==> config.mk <==
export PLATFORM = asap7
export DESIGN_NAME = program_loader
export DESIGN_NICKNAME = d
export VERILOG_FILES = /design/src/rtl/loader_pkg.sv /design/src/rtl/word_packer.sv /design/src/rtl/program_loader.sv
export SDC_FILE = /design/constraint.sdc
export NUM_CORES = 1
export LEC_CHECK = 0
export CORE_MARGIN = 2.5
export CORE_UTILIZATION = 65
export CORNER = BC
export DETAILED_ROUTE_END_ITERATION = 6
export DONT_BUFFER_PORTS = 1
export PLACE_DENSITY = 0.84
export REMOVE_ABC_BUFFERS = 1
export SYNTH_ARGS = -nofsm -noshare
export SYNTH_HDL_FRONTEND = slang
export SYNTH_HIERARCHICAL = 1
export SYNTH_MINIMUM_KEEP_SIZE = 0
export SYNTH_SLANG_ARGS = --single-unit
==> constraint.sdc <==
# times in ps, capacitances in fF
create_clock -name clk -period 730 [get_ports clk]
set_input_delay 36.5 -clock clk [delete_from_list [all_inputs] [get_ports clk]]
set_output_delay 36.5 -clock clk [all_outputs]
set_load 5 [all_outputs]
==> src/rtl/loader_pkg.sv <==
// Shared types and sizes for the program loader (instruction-memory write path).
package loader_pkg;

  localparam int unsigned BYTE_W     = 8;
  localparam int unsigned WORD_W     = 32;
  localparam int unsigned HDR_BYTES  = 4;
  localparam int unsigned WORD_BYTES = 4;

  // The header, body words and trailer all go through one packer, sized for the longest field.
  localparam int unsigned PACK_BYTES = (HDR_BYTES > WORD_BYTES) ? HDR_BYTES : WORD_BYTES;
  localparam int unsigned PACK_CNT_W = $clog2(PACK_BYTES);

  typedef enum logic [2:0] {
    IDLE,
    HEADER,
    BODY,
    CHECK,
    DONE
  } state_e;

endpackage

==> src/rtl/word_packer.sv <==
// Big-endian byte-to-word packer: collects bytes MSB first and flags the byte that completes a word.
// The completed word is presented combinationally alongside its last byte so the consumer can
// register it on the very edge that accepts that byte.
module word_packer
  import loader_pkg::*;
(
  input  logic              clk,
  input  logic              rst_n,
  input  logic              shift_en,
  input  logic              clear,
  input  logic [BYTE_W-1:0] byte_data,
  output logic [WORD_W-1:0] word_c,
  output logic              word_complete_c
);

  localparam int unsigned HOLD_W = WORD_W - BYTE_W;

  logic [PACK_CNT_W-1:0] byte_cnt;
  // Only the leading bytes need storage; the final byte is taken straight from the input.
  logic [HOLD_W-1:0]     hold_q;

  // Byte counter and shift register; clear wins over a shift in the same cycle.
  always_ff @(posedge clk or negedge rst_n) begin
    if (!rst_n) begin
      byte_cnt <= '0;
      hold_q   <= '0;
    end else if (clear) begin
      byte_cnt <= '0;
      hold_q   <= '0;
    end else if (shift_en) begin
      byte_cnt <= byte_cnt + PACK_CNT_W'(1);
      hold_q   <= {hold_q[HOLD_W-BYTE_W-1:0], byte_data};
    end
  end

  assign word_c          = {hold_q, byte_data};
  assign word_complete_c = shift_en && (byte_cnt == PACK_CNT_W'(PACK_BYTES - 1));

endmodule

==> src/rtl/program_loader.sv <==
// Program loader: turns the host byte stream (count header + big-endian words) into
// instruction-memory writes and holds the core in reset via busy while loading.
// Optional build macro PROGRAM_LOADER_CHECKSUM_EN adds a 32-bit sum trailer check.
module program_loader
  import loader_pkg::*;
#(
  parameter int unsigned ADDR_W = 14
) (
  input  logic              clk,
  input  logic              rst_n,
  input  logic              start,
  input  logic              byte_valid,
  input  logic [7:0]        byte_data,
  output logic              byte_ready,
  output logic              imem_we,
  output logic [ADDR_W-1:0] imem_addr,
  output logic [31:0]       imem_wdata,
  output logic              busy,
  output logic              done,
  output logic              error,
  output logic [ADDR_W:0]   word_count
);

  localparam int unsigned       CNT_W     = ADDR_W + 1;
  localparam logic [WORD_W-1:0] MAX_WORDS = WORD_W'(2 ** ADDR_W);

  state_e            state;
  logic [CNT_W-1:0]  n_words;
  logic [CNT_W-1:0]  next_count;
  logic              accept;
  logic              load_start;
  logic [WORD_W-1:0] pk_word;
  logic              pk_complete;
`ifdef PROGRAM_LOADER_CHECKSUM_EN
  logic [WORD_W-1:0] sum;
`endif

  assign accept     = byte_valid && byte_ready;
  assign load_start = start && ((state == IDLE) || (state == DONE));
  assign next_count = word_count + CNT_W'(1);

  word_packer u_packer (
    .clk             (clk),
    .rst_n           (rst_n),
    .shift_en        (accept),
    .clear           (load_start),
    .byte_data       (byte_data),
    .word_c          (pk_word),
    .word_complete_c (pk_complete)
  );

  // Load sequencer with registered outputs; byte_ready drops on the edge that takes the last byte.
  always_ff @(posedge clk or negedge rst_n) begin
    if (!rst_n) begin
      state      <= IDLE;
      byte_ready <= 1'b0;
      imem_we    <= 1'b0;
      imem_addr  <= '0;
      imem_wdata <= '0;
      busy       <= 1'b0;
      done       <= 1'b0;
      error      <= 1'b0;
      word_count <= '0;
      n_words    <= '0;
`ifdef PROGRAM_LOADER_CHECKSUM_EN
      sum        <= '0;
`endif
    end else begin
      imem_we <= 1'b0;
      case (state)
        IDLE, DONE: begin
          if (start) begin
            state      <= HEADER;
            byte_ready <= 1'b1;
            busy       <= 1'b1;
            done       <= 1'b0;
            error      <= 1'b0;
            word_count <= '0;
`ifdef PROGRAM_LOADER_CHECKSUM_EN
            sum        <= '0;
`endif
          end
        end

        HEADER: begin
          if (pk_complete) begin
            if (pk_word > MAX_WORDS) begin
              // Oversized program: fail without consuming any body or trailer bytes.
              state      <= DONE;
              error      <= 1'b1;
              busy       <= 1'b0;
              done       <= 1'b1;
              byte_ready <= 1'b0;
            end else if (pk_word == '0) begin
`ifdef PROGRAM_LOADER_CHECKSUM_EN
              state      <= CHECK;
`else
              state      <= DONE;
              busy       <= 1'b0;
              done       <= 1'b1;
              byte_ready <= 1'b0;
`endif
            end else begin
              state   <= BODY;
              n_words <= CNT_W'(pk_word);
            end
          end
        end

        BODY: begin
          if (pk_complete) begin
            imem_we    <= 1'b1;
            imem_addr  <= word_count[ADDR_W-1:0];
            imem_wdata <= pk_word;
            word_count <= next_count;
`ifdef PROGRAM_LOADER_CHECKSUM_EN
            sum        <= sum + pk_word;
            if (next_count == n_words) begin
              state <= CHECK;
            end
`else
            if (next_count == n_words) begin
              state      <= DONE;
              busy       <= 1'b0;
              done       <= 1'b1;
              byte_ready <= 1'b0;
            end
`endif
          end
        end

`ifdef PROGRAM_LOADER_CHECKSUM_EN
        CHECK: begin
          if (pk_complete) begin
            state      <= DONE;
            error      <= (pk_word != sum);
            busy       <= 1'b0;
            done       <= 1'b1;
            byte_ready <= 1'b0;
          end
        end
`endif

        default: begin
          state      <= IDLE;
          byte_ready <= 1'b0;
          busy       <= 1'b0;
        end
      endcase
    end
  end

endmodule

# ---- Yosys cells after proc, flatten, opt, wreduce, memory -nomap -nowiden
# Index checks and enable logic that the tools add are counted.
dict set report word_totals {
  register_bits 109
  latch_bits 0
  mem_bits_rw 0
  romBits 0
  input_bits 12
  word_cells 78
  mem_count 0
}
dict set report classes {
  n_addsub 2
  multipliers 0
  div_mod_pow 0
  order_cmp 1
  eq_ne 11
  shift 0
  n_mux 33
  n_bitwise 2
  reduce_logical 18
}
# cell count
set op_table {}
lappend op_table {{24-bit 2-to-1 mux} 2}
lappend op_table {{32-bit by 15-bit > comparator with 1-bit output (second input constant)} 1}
lappend op_table {{32-bit logical NOT} 1}
lappend op_table {{15-bit 2-to-1 mux} 2}
lappend op_table {{15-bit case mux with 2 select lines} 1}
lappend op_table {{3-bit 2-to-1 mux} 6}
lappend op_table {{1-bit 2-to-1 mux} 16}
lappend op_table {{15-bit by 1-bit adder with 15-bit output (second input constant)} 1}
lappend op_table {{15-bit equality test} 1}
lappend op_table {{4-bit AND reduction} 3}
lappend op_table {{2-bit inequality test (second input constant)} 5}
lappend op_table {{3-bit case mux with 3 select lines} 1}
lappend op_table {{1-bit case mux with 3 select lines} 2}
lappend op_table {{6-bit AND reduction} 1}
lappend op_table {{2-bit nonzero test} 3}
lappend op_table {{5-bit AND reduction} 1}
lappend op_table {{2-bit 2-to-1 mux} 2}
lappend op_table {{3-bit by 1-bit equality test with 1-bit output (second input constant)} 1}
lappend op_table {{3-bit by 2-bit equality test with 1-bit output (second input constant)} 1}
lappend op_table {{3-bit equality test (second input constant)} 1}
lappend op_table {{1-bit logical AND} 3}
lappend op_table {{3-bit logical NOT} 1}
lappend op_table {{3-bit inequality test (second input constant)} 1}
lappend op_table {{3-bit AND reduction} 1}
lappend op_table {{8 further kinds} 9}

# ---- Depth between registers and ports, before layout
# Gate-level depths: netlist of run 1.
dict set report depth {
  depth_word 5
  ltp_mapped 13
}

# ---- Hierarchy
# The synthesis of run 1 kept the hierarchy.
# module n_inst cells_per_inst area_per_inst_um2 seq_area_each_um2
set by_module_without_submodules {}
lappend by_module_without_submodules {program_loader 1 453 64.589 31.464}
lappend by_module_without_submodules {word_packer 1 124 18.269 9.856}

# ---- Worst setup path after synthesis of run 1
# OpenSTA, ideal clock, no wires.
dict set report synth_timing {
  path_type {reg-to-reg}
  start {reg, netlist name busy}
  end {reg done}
  setup_time_ps 14.7
  arrival_ps 290.6
  t_required_ps 715.3
  slack_ps 424.7
  stages_incl_launch_ff 14
  synth_period_minus_slack_ps 305.3
  path_cell_list {DFFASRHQNx1 > INVx1 > AND2x2 > BUFx12f > INVx8 > OR3x1 > INVx1 > INVx1 > AND4x1 > OR3x1 > AO211x2 > OR5x1 > OAI21x1 > AO22x2}
}
# item line
set synth_lines {}
lappend synth_lines {{to (signal assigned)} program_loader.sv:61} ;# done <= 1'b0;
lappend synth_lines {{to (signal assigned)} program_loader.sv:76} ;# done <= 1'b0;
lappend synth_lines {{to (signal assigned)} program_loader.sv:92} ;# done <= 1'b1;
lappend synth_lines {{to (decl)} program_loader.sv:19} ;# output logic done,

==> results of run 1 <==
==> power by group <==
part	internal [mW]	total [mW]	switching [mW]
Clock	0.0465	0.128	0.0814
Combinational	0.102	0.276	0.174
Sequential	0.251	0.286	0.0346
==> Yosys cell counts, types with 2 or more instances <==
library cell / n / area (sq um)
AO22x1: 2 / 0.2624
OA211x2: 26 / 3.033
OR5x1: 7 / 0.8165
OR4x1: 14 / 1.429
AO22x2: 2 / 0.2916
AO21x1: 49 / 4.287
NAND2x1: 52 / 4.549
OR3x1: 15 / 1.312
NOR3x1: 4 / 0.6415
AND3x1: 42 / 3.674
AND4x1: 2 / 0.2041
OAI21x1: 9 / 1.050
INVx1: 105 / 4.593
BUFx3: 4 / 0.3499
AND2x2: 6 / 0.5249
OA21x2: 31 / 3.164
OR2x2: 3 / 0.2624
XNOR2x2: 10 / 1.604
BUFx12f: 2 / 0.5249
AO211x2: 2 / 0.4666
AOI21x1: 6 / 0.6998
BUFx2: 33 / 2.406
XOR2x2: 12 / 1.925
DFFASRHQNx1: 109 / 41.32
TIEHIx1: 2 / 0.08748
BUFx6f: 6 / 0.8748
NOR2x1: 8 / 0.6998
AO32x1: 5 / 0.5832
==> registers in the layout, indices dropped and copies added (netlist names) <==
register           count
busy                   1
state                  3
imem_wdata            32
imem_addr             14
word_count            15
n_words               15
imem_we                1
u_packer/hold_q       24
u_packer/byte_cnt      2
done                   1
error                  1
==> routing by layer <==
metal / GRT usage [%] / routed length, um / up-vias
M7: 0 / 0 / -
M1: - / - / 1948
M4: 4.151 / 287 / 50
M6: 0 / 0 / 0
M5: 1.675 / 51 / 0
M2: 15.80 / 524 / 2960
M3: 14.15 / 770 / 487
==> worst max-delay path: stages, from the launching register on <==
cell         delay, ps
DFFASRHQNx1         48
INVx1               33
AND2x2              64
INVx8               27
OR3x1               20
INVx1                9
BUFx3               35
NAND2x1             25
INVx1               68
NAND2x1             44
OA21x2              22
==> logic make-up (layout without fill, tap and decap cells) <==
logic type	Yosys count	count (layout)	synth area share, %
AO/OA/AOI/OAI	134	134	17.05
XOR/XNOR	23	23	4.469
buffers and inverters	152	139	10.87
flip-flops	109	109	49.87
other	2	109	0.1056
AND/OR/NAND/NOR	157	157	17.63
==> final cells by class <==
cell class	count	area, sq um
repair buffers	17	1.385
inverters	106	4.739
multi-input cells	314	32.44
fillers	622	35.09
clock buffers	10	1.152
flip-flops and latches	109	41.32
clock inverters	6	1.050
well taps	82	2.391
tie cells	109	4.768
==> final timing paths <==
check | to | slack [ps] | cells past startpoint
max in group asynchronous | imem_addr[1] | 649 | 2
min in group clk | n_words[2] | 2 | 2
hold / removal | imem_wdata[31] | 1 | 2
setup reg to reg | imem_addr[0] | 288 | 10
setup / recovery | imem_addr[0] | 288 | 10
hold reg to reg | busy | 38 | 1
==> per-stage QoR <==
step                      setup slack, ps  power (mW)  instance area [sq um]  util [%]  cells
after floorplan                     153.5      0.5265                  83.27         -    638
after detailed placement            307.6      0.5589                  85.92     69.10    723
after global routing                269.8      0.7119                  89.24     71.78    753
after CTS                           304.1      0.6889                  88.88     71.48    748
after global placement              313.8      0.5544                  85.92     69.10    723
final                               287.5      0.6897                  89.24     71.78    753
==> metrics.cfg, run 1 <==
[die]
ios=78
die_area_sq_um=265.4
die_y_um=16.29
coreArea_sq_um=124.3
start_util_pct=66.64
core.rowCount=41
die_x_um=16.29

[global_routing]
overflow=0
grt_pass1_vias=4828
grt_pass1_wl_mm=2.532
grtUsageTotal_pct=7.284
grt_max_degree=110

[synthesis]
synth_cells=577
synth_ff_type=DFFASRHQNx1
yosysUniqueCellTypes=37
netlist_area_sq_um=82.86
ys_seq_elements=109
syn_avg_cell_area_sq_um=0.1436
yosys_warnings=33
synth_async_sr_flop_share_pct=100.0
synth.yosys.seq_area_share_pct=49.87

[power_and_ir_drop]
power.density_nw_per_um2=7729
peakVddDrop_v=0.005407
leakagePower_nw=43.16

[worst_setup_path]
crit_required_ps=767
critPathArrivalTime_ps=480
endpoint_kind=register
crit_fanout=41
start_kind=register
critical_path.startpoint=busy
path_class=register to register
reg2reg_from=busy

[job]
max_cap_viol_count=0

[detailed_routing]
via_count=5445
drcViolationCount=0
vias_per_cell=7.231
drt-initial-drc-count=154
routed_wl_mm=1.632
wl_per_cell_um=2.167
firstDrtPassIters=4
antenna_left=0

[worst_hold_path]
worstHoldPathType=input pin to async pin

[clocking]
root_buffer=BUFx4
clk_latency_ps=51
cts_made_buffers=9
postCtsHoldBufs=9
path_clk_slew_ps=24
clock_path_buffers=2
cts_setup_buffers=0
tritoncts=built
cts-htree-levels=3
clock_sinks=109

[timing]
finalMaxSlewViolations=0
hold_viol=0
post-route-period-util_pct=60.61
rsz0062_at_grt=no
hold_ws_ps=1.035
period_minus_slack_ps=442.5
tightest_slew_ps=239.2
setup_viol=0
clock_skew_ps=4.423
setup_tns_ps=0
fmax_ghz=2.260
maxSlewHeadroom_pct=25.26

[placed_design]
place_hpwl_mm=1.159
io_buffers=0
routabilityCongestion=0.5503

[final_layout]
final_cell_mix=109 x DFFASRHQNx1, 109 x TIEHIx1, 105 x INVx1
drive_gt1_share_pct=19.08
nets=678
area_delta_synth_final_pct=7.707
antenna-diode-count=0

[run_status]
status=complete, no violations

No activity file was read; power rests on OpenSTA's default activity.
==> run 2: changes to the inputs <==
ABC_AREA = 1   (was unset)
CORE_UTILIZATION = 57   (was 65)
PLACE_DENSITY = 0.78   (was 0.84)
clock period = 400 ps   (was 730 ps; I/O delays follow)
==> metrics.cfg, run 2 <==
[clocking]
clock_sinks=109
cts_made_buffers=9
clock_path_buffers=2
root_buffer=BUFx4
cts-htree-levels=3
tritoncts=built
clk_latency_ps=54
path_clk_slew_ps=26

[power_and_ir_drop]
power.total_mw=1.122
peakVddDrop_v=0.004108
switching_share_pct=43.78
clockPowerShare_pct=20.0
power.net_switching_uw=491.1
power.density_nw_per_um2=11600
pwr-share-seq_pct=39.8
internal-power_uw=630.6
leakagePower_nw=44.15
power_frac_comb_pct=40.2

[worst_setup_path]
path_delay_family=buffers and inverters
start_kind=register
crit_required_ps=438
critPathBufInv=3
crit_path_max_incr_delay_ps=54
critPathArrivalTime_ps=369
cp_cell_sequence=INVx1, AND2x2, NAND2x1, NOR2x1, AND2x2, INVx1, BUFx6f, AO21x1
cp_slowest_cell=INVx1
path_class=register to register
crit_fanout=31
endpoint_kind=register

[synthesis]
syn_avg_cell_area_sq_um=0.1393
synth_xor_area_share_pct=2.403
synth.yosys.seq_area_share_pct=47.62
synth_area_leaders=DFFASRHQNx1 48%, INVx1 6.6%, AND3x1 5.2%
synth_area_leader_cell=DFFASRHQNx1
synth-simple-area-share_pct=21.74
yosys.area_share.adder_pct=0
synthTopCellsByCount=131 x INVx1, 109 x DFFASRHQNx1, 52 x AND3x1, 52 x AO21x1
synth_cells=623
netlist_area_sq_um=86.77
yosysUniqueCellTypes=30
synth_async_sr_flop_share_pct=100.0
synth_comb_area_leader=simple AND/OR/NAND/NOR gates
synth.most_common_cell=INVx1
synth_ff_type=DFFASRHQNx1
ys_seq_elements=109
yosysTopAreaCellShare_pct=47.62
synth_compound_area_share_pct=17.49
yosys_warnings=33

[global_routing]
grt_pass1_vias=5287
grt_max_degree=56
grtUsageTotal_pct=7.197
overflow=0
grt_pass1_wl_mm=2.789

[final_layout]
nets=764
reg_top3=imem_wdata (32), u_packer/hold_q (24)
final_cell_mix=131 x INVx1, 109 x DFFASRHQNx1, 109 x TIEHIx1
fillers=752
drive_gt1_share_pct=14.93
largest_register_ffs=32
fin_cells=845
largest-register=imem_wdata
layout_commonest_cell=INVx1
final_cell_area_sq_um=96.68
fin_util_pct=66.39
antenna-diode-count=0
area_delta_synth_final_pct=11.43

[placed_design]
place_hpwl_mm=1.283
place_area_sq_um=91.21
placed_cells=784
routabilityCongestion=0.5549
io_buffers=0

[detailed_routing]
via_count=5803
wl_m3_um=911
wl_m2_um=593
top_layer=M6
routed_wl_mm=1.795
dr_wl_m4_um=228
antenna_left=0
drcViolationCount=0
vias_per_cell=6.867
drt-initial-drc-count=221
firstDrtPassIters=4
wl_per_cell_um=2.124

[die]
start_util_pct=59.58
core.rowCount=44
ios=78
die_x_um=17.34
die_y_um=17.34
coreArea_sq_um=145.6
die_area_sq_um=300.6

[timing]
clock_skew_ps=5.960
post-route-period-util_pct=82.67
fmax_ghz=3.024
maxSlewHeadroom_pct=40.70
finalMaxSlewViolations=0
hold_viol=0
period_minus_slack_ps=330.7
rsz0062_at_grt=no
setup_tns_ps=0
setup_viol=0
tightest_slew_ps=189.7

[job]
max_cap_viol_count=0

[run_status]
status=complete, no violations

[worst_hold_path]
worstHoldPathType=input pin to register

## run 2: path summary, 6_finish.rpt
check / cells after the start / to / from / slack, ps
worst max-delay path: 8 / imem_addr[9] / busy / 69
worst min-delay path: 4 / imem_wdata[5] / byte_data[5] / 1
worst max register to register: 8 / imem_addr[9] / busy / 69
worst min register to register: 1 / u_packer/hold_q[23] / u_packer/hold_q[23] / 38
max in group asynchronous: 5 / imem_wdata[24] / rst_n / 290
min in group asynchronous: 4 / n_words[4] / rst_n / 4
## run 2: power groups by stage
stage / clock [mW] / combinational, mW / sequential, mW
after floorplan: 0 / 0.377 / 0.446
after global placement: 0 / 0.408 / 0.454
after detailed placement: 0 / 0.414 / 0.456
after CTS: 0.226 / 0.446 / 0.446
after global routing: 0.238 / 0.470 / 0.451
final: 0.225 / 0.450 / 0.447
## run 2: area by class of cell
class                           count  area, sq um  area share [%]
Sequential cell                   109        41.32           42.74
Multi-Input combinational cell    340        36.13           37.37
Inverter                          134        5.963           6.168
Tie cell                          109        4.768           4.931
Timing Repair Buffer               49        3.849           3.981
Tap cell                           88        2.566           2.654
Clock buffer                       11        1.166           1.206
Clock inverter                      5       0.9185          0.9501
## run 2: worst register-to-register path: stages, from the launching register on
cell,delay (ps)
DFFASRHQNx1,50
INVx1,35
AND2x2,36
NAND2x1,19
NOR2x1,16
AND2x2,31
INVx1,61
BUFx6f,34
AO21x1,36
## run 2: kinds of logic (layout without fill, tap and decap cells)
kind of cell           after synthesis  count (layout)
other                                2             109
AO/OA/AOI/OAI                      138             138
XOR/XNOR                            13              13
AND/OR/NAND/NOR                    189             189
buffers and inverters              172             199
flip-flops                         109             109
## run 2: routing by layer
metal  global-route usage, %  up-vias
M3                     14.92      405
M7                         0        -
M2                     14.79     3219
M6                         0        0
M5                     1.985        2
M1                         -     2116
M4                     3.317       61
## run 2: repair_timing
item,CTS,global route
endpoints found under the hold margin,137,0
setup buffers,0,0
hold buffers,45,0
## run 2: through the flow
stage | hold WS, ps | setup slack (ps)
global placement | 10.97 | 92.51
detailed placement | 11.05 | 85.50
global route | 0.2656 | 60.61
finish | 1.461 | 69.31
floorplan | 3.097 | 5.632
CTS | 0.9955 | 80.70
==> run 3: changes to the inputs <==
CORE_UTILIZATION = 63   (was 57)
PLACE_DENSITY = 0.81   (was 0.78)
clock period = 310 ps   (was 400 ps; I/O delays follow)
==> metrics.cfg, run 3 (synthesis gave the netlist of run 2 again) <==
[run_status]
status=complete, no violations

[placed_design]
place_hpwl_mm=1.240
routabilityCongestion=0.5518
post-place-ws_ps=32.72
io_buffers=0
place_area_sq_um=91.50

[job]
max_cap_viol_count=0

[power_and_ir_drop]
switching_share_pct=43.32
peakVddDrop_v=0.005641
pwr-share-seq_pct=39.9
leakagePower_nw=44.88
power.density_nw_per_um2=14820
clockPowerShare_pct=19.4
power.net_switching_uw=623.3
power.total_mw=1.439
internal-power_uw=815.3
power_frac_comb_pct=40.6

[timing]
maxSlewHeadroom_pct=62.46
post-route-period-util_pct=91.47
tightest_slew_ps=120.1
period_minus_slack_ps=283.6
rsz0062_at_grt=no
finalMaxSlewViolations=0
clock_skew_ps=4.363
hold_ws_ps=4.017
hold_viol=0
fmax_ghz=3.527
worst_slack_ps=26.45
setup_viol=0

[die]
ios=78
start_util_pct=65.60
die_y_um=16.74
core.rowCount=42
die_area_sq_um=280.1
die_x_um=16.74
coreArea_sq_um=132.3

[clocking]
tritoncts=built
clock_sinks=109
clock_path_buffers=2
postCtsHoldBufs=48
clk_latency_ps=52
cts_setup_buffers=0
root_buffer=BUFx4
cts_made_buffers=9
path_clk_slew_ps=23
cts-htree-levels=3

[worst_setup_path]
start_kind=register
path_class=register to register
critical_path.startpoint=word_count[7]
reg2reg_setup_slack_ps=26
r2r_cells=12
timing.rr.end=busy
endpoint_kind=register
crit_required_ps=348
critPathArrivalTime_ps=322
crit_fanout=6
worstSetupEndpoint=busy
reg2reg_from=word_count[7]

[final_layout]
largest-register=imem_wdata
final_cell_area_sq_um=97.04
drive_gt1_share_pct=15.71
reg_top3=imem_wdata (32), u_packer/hold_q (24)
final_cell_mix=131 x INVx1, 109 x DFFASRHQNx1, 109 x TIEHIx1
layout_commonest_cell=INVx1
nets=772
area_delta_synth_final_pct=11.85
antenna-diode-count=0
largest_register_ffs=32
fillers=666

[worst_hold_path]
worstHoldPathType=input pin to register

[global_routing]
grtUsageTotal_pct=7.595
grt_pass1_wl_mm=2.777
grt_pass1_vias=5312
grt_max_degree=90
overflow=0

[detailed_routing]
firstDrtPassIters=4
drcViolationCount=0
wl_per_cell_um=2.072
drt-initial-drc-count=191
via_count=5827
antenna_left=0
vias_per_cell=6.871
routed_wl_mm=1.757

[run 3: cell count changes in the layout (fill, tap and decap cells not counted), sizes merged]
cell / delta
CKINVDC: -1
BUF: +8
[run 3: how the worst min path moves through the flow]
| stage | start | to | cells after the start |
|---|---|---|---|
| after detailed placement | rst_n | imem_addr[9] | 0 |
| after floorplan | rst_n | busy | 0 |
| final | byte_data[1] | imem_wdata[1] | 4 |
| after global routing | byte_data[1] | imem_wdata[1] | 4 |
| after global placement | rst_n | word_count[8] | 0 |
| after CTS | byte_data[1] | imem_wdata[1] | 4 |
[run 3: per-layer routing]
metal | vias up | GRT usage (%) | wire length [um]
M7 | - | 0 | 0
M6 | 0 | 0 | 0
M5 | 2 | 2.201 | 57
M4 | 63 | 3.180 | 258
M3 | 453 | 15.29 | 862
M2 | 3179 | 16.39 | 579
M1 | 2130 | - | -
[run 3: through the flow]
stage	instances	utilization, %	setup TNS [ps]
after floorplan	692	-	-5446
after global placement	784	69.18	0
after detailed placement	784	69.18	0
after CTS	847	73.31	0
after global routing	848	73.37	0
final	848	73.37	0
[run 3: final cells by class]
class                           instances  area, sq um  area share, %
Sequential cell                       109        41.32          42.58
Multi-Input combinational cell        340        36.13          37.23
Inverter                              134        5.963          6.145
Tie cell                              109        4.768          4.913
Timing Repair Buffer                   57        4.651          4.793
Tap cell                               84        2.449          2.524
Clock buffer                           11        1.166          1.202
Clock inverter                          4       0.5978         0.6160
[run 3: power groups by stage]
stage,clock (mW),combinational (mW),sequential [mW]
2_1_floorplan,0,0.487,0.576
4_1_cts,0.280,0.579,0.574
6_report,0.280,0.584,0.575
3_5_place_dp,0,0.535,0.587
3_3_place_gp,0,0.528,0.585
5_1_grt,0.295,0.610,0.580
[run 3: worst max-delay path, cell delays in order (launching register included)]
cell	delay, ps
DFFASRHQNx1	60
NOR2x1	22
NAND2x1	31
NOR2x1	26
NAND2x1	21
NAND2x1	10
AOI21x1	11
NOR2x1	14
NAND3x1	16
NOR2x1	11
AOI21x1	21
NOR3x1	15
OAI21x1	10
